===== config.mk =====
export PLATFORM = asap7
export DESIGN_NAME = hazard_stall_ctrl
export DESIGN_NICKNAME = d
export VERILOG_FILES = /design/src/rtl/hazard_stall_ctrl.sv
export SDC_FILE = /design/constraint.sdc
export NUM_CORES = 1
export LEC_CHECK = 0
export BUFFER_PORTS_ARGS = -buffer_cell BUFx2_ASAP7_75t_R
export CAP_MARGIN = 20
export CORE_UTILIZATION = 55
export CORNER = BC
export CTS_CLUSTER_SIZE = 20
export DETAILED_ROUTE_END_ITERATION = 6
export PLACE_DENSITY = 0.81
export SLEW_MARGIN = 20
export SYNTH_ARGS = -nofsm -noshare
export SYNTH_HDL_FRONTEND = slang
export SYNTH_SLANG_ARGS = --single-unit

===== constraint.sdc =====
# times in ps, capacitances in fF
create_clock -name clk -period 395 [get_ports clk]
set_input_delay 19.75 -clock clk [delete_from_list [all_inputs] [get_ports clk]]
set_output_delay 19.75 -clock clk [all_outputs]
set_load 5 [all_outputs]

===== src/rtl/hazard_stall_ctrl.sv =====
// Pipeline hold/flush control for the 5-stage core: load-use, multi-cycle unit
// conflicts, data-memory freezes and taken-branch redirects.
module hazard_stall_ctrl #(
    parameter int MC_LAT = 4,
    parameter int CNT_W  = 16
) (
    input  logic             clk,
    input  logic             rst,
    input  logic [4:0]       id_rs,
    input  logic [4:0]       id_rt,
    input  logic             id_uses_rt,
    input  logic             ex_memread,
    input  logic [4:0]       ex_rt,
    input  logic             id_mc_op,
    input  logic             id_mc_use,
    input  logic             id_branch_taken,
    input  logic             dmem_miss,
    input  logic             dmem_ready,
    output logic             pc_hold,
    output logic             ifid_hold,
    output logic             ifid_flush,
    output logic             idex_hold,
    output logic             idex_bubble,
    output logic             mc_busy,
    output logic [CNT_W-1:0] stall_cycles,
    output logic [1:0]       state_dbg
);
    localparam int MC_W = $clog2(MC_LAT + 1);
    localparam logic [MC_W-1:0]  MC_LOAD = MC_W'(MC_LAT);
    localparam logic [CNT_W-1:0] CNT_MAX = '1;

    typedef enum logic [1:0] {
        INIT   = 2'd0,
        RUN    = 2'd1,
        FREEZE = 2'd2
    } state_t;

    state_t          state;
    logic [MC_W-1:0] mc_cnt;
    logic            load_use;
    logic            mc_conflict;
    logic            hazard;
    logic            issue;

    assign load_use    = ex_memread && (ex_rt != 5'd0) &&
                         ((ex_rt == id_rs) || (id_uses_rt && (ex_rt == id_rt)));
    assign mc_conflict = id_mc_use && (mc_cnt != '0);
    assign hazard      = load_use || mc_conflict;
    // A MULT/DIV only leaves ID when nothing is holding the front end this cycle.
    assign issue       = (state == RUN) && id_mc_op && (mc_cnt == '0) && !dmem_miss && !hazard;
    assign state_dbg   = state;

    // Memory handshake: dmem_miss opens a freeze in RUN; the freeze lasts until the
    // cycle dmem_ready is seen, which is the completion strobe for the stalled access.
    always_comb begin
        pc_hold     = 1'b0;
        ifid_hold   = 1'b0;
        ifid_flush  = 1'b0;
        idex_hold   = 1'b0;
        idex_bubble = 1'b0;
        mc_busy     = (mc_cnt != '0);
        if (rst) begin
            pc_hold     = 1'b1;
            ifid_hold   = 1'b1;
            ifid_flush  = 1'b1;
            idex_bubble = 1'b1;
            mc_busy     = 1'b0;
        end else begin
            case (state)
                INIT: begin
                    ifid_hold   = 1'b1;
                    ifid_flush  = 1'b1;
                    idex_bubble = 1'b1;
                end
                RUN: begin
                    if (dmem_miss) begin
                        pc_hold   = 1'b1;
                        ifid_hold = 1'b1;
                        idex_hold = 1'b1;
                    end else if (hazard) begin
                        pc_hold     = 1'b1;
                        ifid_hold   = 1'b1;
                        idex_bubble = 1'b1;
                    end else if (id_branch_taken) begin
                        ifid_hold  = 1'b1;
                        ifid_flush = 1'b1;
                    end
                end
                FREEZE: begin
                    if (!dmem_ready) begin
                        pc_hold   = 1'b1;
                        ifid_hold = 1'b1;
                        idex_hold = 1'b1;
                    end
                end
                default: ;
            endcase
        end
    end

    always_ff @(posedge clk) begin
        if (rst) begin
            state        <= INIT;
            mc_cnt       <= '0;
            stall_cycles <= '0;
        end else begin
            case (state)
                INIT:    state <= RUN;
                RUN:     if (dmem_miss) state <= FREEZE;
                FREEZE:  if (dmem_ready) state <= RUN;
                default: state <= INIT;
            endcase
            if (issue) begin
                mc_cnt <= MC_LOAD;
            end else if (mc_cnt != '0) begin
                mc_cnt <= mc_cnt - MC_W'(1);
            end
            if (pc_hold && (stall_cycles != CNT_MAX)) begin
                stall_cycles <= stall_cycles + CNT_W'(1);
            end
        end
    end
endmodule


==> impl_metrics.tcl, run 1 <==
set metrics [dict create \
    rr_endpoint "stall_cycles[3]" \
    pre_cts_slack_ps 128 \
    intPower_mw 0.135 \
    grt_use_m4 0.0322 \
    sequentialPowerShare 0.461 \
    clock_sinks 21 \
    wirelength_microns 408 \
    die_h_microns 8.18 \
    cts_buffer_depth 2 \
    place_congestion 0.493 \
    drc 0 \
    critPathCaptureType "flip-flop" \
    ioPinCount 48 \
    synth_xor_area_frac 0.0840 \
    holdPathEnd "mc_cnt[2]" \
    grt-ovfl-total 0 \
    synthCells 170 \
    dr_total_vias 1657 \
    first_pass_iters 2 \
    r2r-start "stall_cycles[0]" \
    cts_root_buf "BUFx2" \
    path_max_fanout 16 \
    worst-slew-pin-transition_ps 111 \
    whs_ps 6.61 \
    grt_pass1_wl_microns 680 \
    netSwitchingFraction 0.341 \
    gr-usage-m3 0.163 \
    wire_per_inst_microns 1.58 \
    yosys_warnings 1 \
    rsz0062_at_grt "false" \
    finalCriticalPeriod_ps 261 \
    status "complete, no violations" \
    clkPwrFrac 0.185 \
    ff2ff_path_depth 6 \
    fillCellCount 220 \
    start_util 0.579 \
    cap_violations 0 \
    cts_buffers 3 \
    synth-simple-area-share 0.309 \
    io_buffers 47 \
    hold_viol_final 0 \
    syn_area_per_cell_sq_um 0.124 \
    clkTransAtPathRegs_ps 27 \
    row_count 22 \
    diodes 0 \
    hpwlAfterDp_microns 345 \
    drtIter0Drc 20 \
    worstHoldStart "rst" \
    ys_types 32 \
    dieArea_sq_um 66.9 \
    synth_comb_area_leader "simple AND/OR/NAND/NOR gates" \
    cts-hold-fix-buffers 1 \
    syn-num-nets 194 \
    finalNetCount 240 \
    setup_slack_ps 134 \
    coreArea_sq_um 36.2 \
    worstHoldPathType "in2reg" \
    synthAdderAreaFrac 0 \
    post-route-period-util 0.662 \
    startpoint "stall_cycles[0]" \
    relSlewSlack 0.653 \
    grt_usage 0.0775 \
    p_comb_frac 0.354 \
    yosysSeqAreaShare 0.292 \
    dieWidth_microns 8.18 \
    clock_skew_ps 3.59 \
    grt_use_m2 0.153 \
    setup_tns_ps 0 \
    start_kind "flip-flop" \
    critPathRequiredTime_ps 432 \
    top_usage_layer "M3" \
    worstHoldPathCells 3 \
    placed_cell_area_sq_um 24.9 \
    cts_tree "done" \
    htreeDepth 1 \
    r2r_setup_slack_ps 134 \
    clock_latency_ps 35 \
    syn_area_sq_um 21.0 \
    critPathKind "reg2reg" \
    grt_max_degree 24 \
    fmax_mhz 3830 \
    grt_pass1_vias 1620 \
    p_per_area_nw_per_um2 8130 \
    leakage_nw 16.0 \
    setup_violations 0 \
    ys_ff_latch 21 \
    ant_nets 0 \
    critPathArrivalTime_ps 298 \
    ctsResizeCount 0 \
    cts_setup_buffers 0 \
    synth_compound_area_frac 0.227 \
    drive_gt1_frac 0.456 \
    syn2layout_area_growth_pct 20.1 \
    vias_per_cell 6.40 \
    p_sw_mw 0.0698 \
    slew_viol_final 0 \
    ir_drop_mv 3.04 \
    fin_area_sq_um 25.2 \
]
[cell usage in the layout (no fill, tap or decap), types with 2 or more instances in the layout]
cell type	instances
AND2x2	7
AND3x1	18
AND3x2	6
AND4x1	2
AND5x1	2
AO21x1	20
AO31x2	2
AOI21x1	3
BUFx2	52
DFFHQNx1	21
INVx1	23
NAND2x1	9
NOR2x1	5
NOR3x1	2
OA211x2	2
OA21x2	10
OR3x1	2
OR4x1	2
OR4x2	3
OR5x1	4
XNOR2x2	11
[layer usage]
layer | share of wire | vias up | routed length [microns]
M1 | - | 683 | -
M2 | 0.35 | 846 | 141
M3 | 0.50 | 106 | 204
M4 | 0.11 | 22 | 45
M5 | 0.042 | 0 | 17
M6 | 0 | 0 | 0
M7 | 0 | - | 0
[final cells by class]
class / instances / area (sq um) / area share
repair buffers: 48 / 3.50 / 0.139
flip-flops and latches: 21 / 6.12 / 0.243
well taps: 44 / 1.28 / 0.0509
multi-input cells: 119 / 13.0 / 0.516
inverters: 23 / 1.01 / 0.0399
clock buffers: 4 / 0.292 / 0.0116
[metrics by stage]
| step | power, mW | util | cells |
|---|---|---|---|
| floorplan | 0.159 | - | 170 |
| global placement | 0.170 | 0.686 | 254 |
| detailed placement | 0.171 | 0.686 | 254 |
| CTS | 0.206 | 0.696 | 259 |
| global route | 0.210 | 0.696 | 259 |
| finish | 0.205 | 0.696 | 259 |
[critical path, stage by stage (launching register included)]
cell      delay [ps]
DFFHQNx1          53
OR4x2             43
OR3x1             26
OR5x1             41
OA211x2           52
AO21x1            22
OA211x2           25
[cell usage after synthesis (all sizes together)]
library cell  instances  area (sq um)
OA21                 10          1.02
NAND3                 1         0.160
OR2                   1        0.0875
OA31                  1         0.219
OA211                 2         0.233
XNOR2                11          1.76
OAI21                 1         0.117
NOR3                  2         0.321
AO31                  2         0.467
AND2                  7         0.612
OR4                   5         0.554
AOI211                1         0.175
AND5                  2         0.233
AO21                 20          1.75
INV                  23          1.01
AOI21                 3         0.350
DFFHQN               21          6.12
AOI221                1         0.204
OR5                   4         0.467
AND3                 24          2.19
NOR2                  5         0.437
AND4                  3         0.321
AO211                 1         0.233
BUF                   7         0.846
OR3                   2         0.175
NAND2                10         0.933
[registers in the layout, indices dropped and copies added, names as in the netlist]
name          count
stall_cycles     16
mc_cnt            3
state_dbg         2
[cell families after synthesis]
family,Yosys count
AOI/OAI and AO/OA,42
xor gates and xnor gates,11
buffers and inverters,30
DFF,21
and+or+nand+nor,66
[worst max-delay path by stage]
| stage | to | slack, ps |
|---|---|---|
| floorplan | stall_cycles[8] | 142 |
| global placement | stall_cycles[3] | 132 |
| detailed placement | stall_cycles[3] | 128 |
| CTS | stall_cycles[3] | 134 |
| global route | stall_cycles[3] | 127 |
| finish | stall_cycles[3] | 134 |
[power by group through the flow]
stage / registers, mW / clock network (mW) / logic (mW)
2_1_floorplan: 0.0966 / 0 / 0.0627
3_3_place_gp: 0.0974 / 0 / 0.0723
3_5_place_dp: 0.0979 / 0 / 0.0728
4_1_cts: 0.0945 / 0.0381 / 0.0731
5_1_grt: 0.0949 / 0.0398 / 0.0756
6_report: 0.0945 / 0.0380 / 0.0726
(Power assumes the default switching activity.)
==> run 2, diff against run 1 <==
--- a/config.mk
+++ b/config.mk
@@ -7,11 +7,11 @@
 export LEC_CHECK = 0
 export BUFFER_PORTS_ARGS = -buffer_cell BUFx2_ASAP7_75t_R
 export CAP_MARGIN = 20
-export CORE_UTILIZATION = 55
+export CORE_UTILIZATION = 53
 export CORNER = BC
 export CTS_CLUSTER_SIZE = 20
 export DETAILED_ROUTE_END_ITERATION = 6
-export PLACE_DENSITY = 0.81
+export PLACE_DENSITY = 0.79
 export SLEW_MARGIN = 20
 export SYNTH_ARGS = -nofsm -noshare
 export SYNTH_HDL_FRONTEND = slang
==> constraint.sdc (replaced) <==
# times in ps, capacitances in fF
create_clock -name clk -period 270 [get_ports clk]
set_input_delay 13.5 -clock clk [delete_from_list [all_inputs] [get_ports clk]]
set_output_delay 13.5 -clock clk [all_outputs]
set_load 5 [all_outputs]
==> run 2 against run 1 <==
Clock skew grew 0.20 ps. Clock power grew to 2.8 times the previous value. Combinational power grew 53%. Cell area rose by 3.6%. Via count is 1.4% higher. Register-to-register slack got worse by 120 ps. Flip-flop and latch count is the same. Sequential power increased by 45%. Final cell count grew 3.1%. Count of clock-buffer cells in the layout is the same.
==> impl_metrics.tcl, run 2 (synthesis gave the netlist of run 1 again) <==
set metrics [dict create \
    finalNetCount 246 \
    start_util 0.540 \
    placed_cell_area_sq_um 25.3 \
    post-place-cells 260 \
    critPathRequiredTime_ps 309 \
    drtIter0Drc 36 \
    setup_violations 0 \
    htreeDepth 1 \
    rsz0062_at_grt "false" \
    diodes 0 \
    cap_violations 0 \
    cts_tree "done" \
    first_pass_iters 2 \
    cts_buffer_depth 2 \
    grt_pass1_vias 1654 \
    r2r_setup_slack_ps 16 \
    wirelength_microns 406 \
    grt_usage 0.0754 \
    cp-endpoint "stall_cycles[3]" \
    worstHoldStart "dmem_ready" \
    dieArea_sq_um 68.8 \
    syn2layout_area_growth_pct 24.5 \
    whs_ps 3.36 \
    dr_total_vias 1681 \
    startpoint "stall_cycles[2]" \
    largest-register "stall_cycles" \
    place_congestion 0.514 \
    fin_util 0.672 \
    cts_root_buf "BUFx2" \
    cts_setup_buffers 0 \
    vias_per_cell 6.30 \
    setup_tns_ps 0 \
    row_count 23 \
    critPathCaptureType "flip-flop" \
    clock_sinks 21 \
    drive_gt1_frac 0.471 \
    hold_viol_final 0 \
    cts-hold-fix-buffers 3 \
    fin_cells 267 \
    relSlewSlack 0.824 \
    setup_slack_ps 16.5 \
    grt-ovfl-total 0 \
    ant_nets 0 \
    p_total_mw 0.353 \
    rr_endpoint "stall_cycles[3]" \
    coreArea_sq_um 38.9 \
    grt_pass1_wl_microns 677 \
    fin_area_sq_um 26.1 \
    clkTransAtPathRegs_ps 31 \
    r2r-start "stall_cycles[2]" \
    ctsResizeCount 0 \
    pre_cts_slack_ps 12.6 \
    wire_per_inst_microns 1.52 \
    finalCriticalPeriod_ps 254 \
    p_per_area_nw_per_um2 13500 \
    final_common_cell "BUFx2" \
    hpwlAfterDp_microns 331 \
    ff2ff_path_depth 6 \
    die_h_microns 8.29 \
    layout_common_cells "BUFx2 (53), INVx1 (23), DFFHQNx1 (21), AO21x1 (20), AND3x1 (18)" \
    start_kind "flip-flop" \
    clock_skew_ps 3.78 \
    critPathKind "reg2reg" \
    drc 0 \
    grt_max_degree 23 \
    clock_latency_ps 37 \
    critPathArrivalTime_ps 293 \
    ir_drop_mv 5.36 \
    worstHoldPathCells 3 \
    fmax_mhz 3940 \
    post-route-period-util 0.939 \
    largest_reg_flops 16 \
    path_max_fanout 16 \
    status "complete, no violations" \
    worstHoldPathType "in2reg" \
    leakage_nw 16.9 \
    io_buffers 47 \
    cts_buffers 3 \
    dieWidth_microns 8.29 \
    worst-slew-pin-transition_ps 56.4 \
    ioPinCount 48 \
    slew_viol_final 0 \
]
## run 2: cell type report
| cell class | instances | area [sq um] |
|---|---|---|
| Tap cell | 46 | 1.34 |
| Timing Repair Buffer | 54 | 3.99 |
| Inverter | 23 | 1.01 |
| Clock buffer | 4 | 0.656 |
| Fill cell | 223 | 12.8 |
| Sequential cell | 21 | 6.12 |
| Multi-Input combinational cell | 119 | 13.0 |
## run 2: how the worst min path moves through the flow
stage	to
global route	state_dbg[0]
floorplan	mc_cnt[2]
CTS	state_dbg[0]
global placement	mc_cnt[2]
detailed placement	mc_cnt[2]
finish	state_dbg[0]
## run 2: layer usage
metal | vias up | global-route usage | wire length (microns)
M6 | 0 | 0 | 0
M4 | 25 | 0.0317 | 37
M7 | - | 0 | 0
M1 | 695 | - | -
M5 | 0 | 0.0372 | 26
M3 | 79 | 0.139 | 183
M2 | 882 | 0.164 | 158
## run 2: report_power, final
group / switching (mW) / internal [mW]
combinational: 0.0583 / 0.0523
clock: 0.0410 / 0.0644
sequential: 0.00868 / 0.128
## run 2: worst max-delay path, stage by stage, from the launching register on
cell	delay (ps)
DFFHQNx1	48
OR4x2	41
OR3x1	25
OR5x1	40
OA211x2	51
AO21x1	22
OA211x2	25
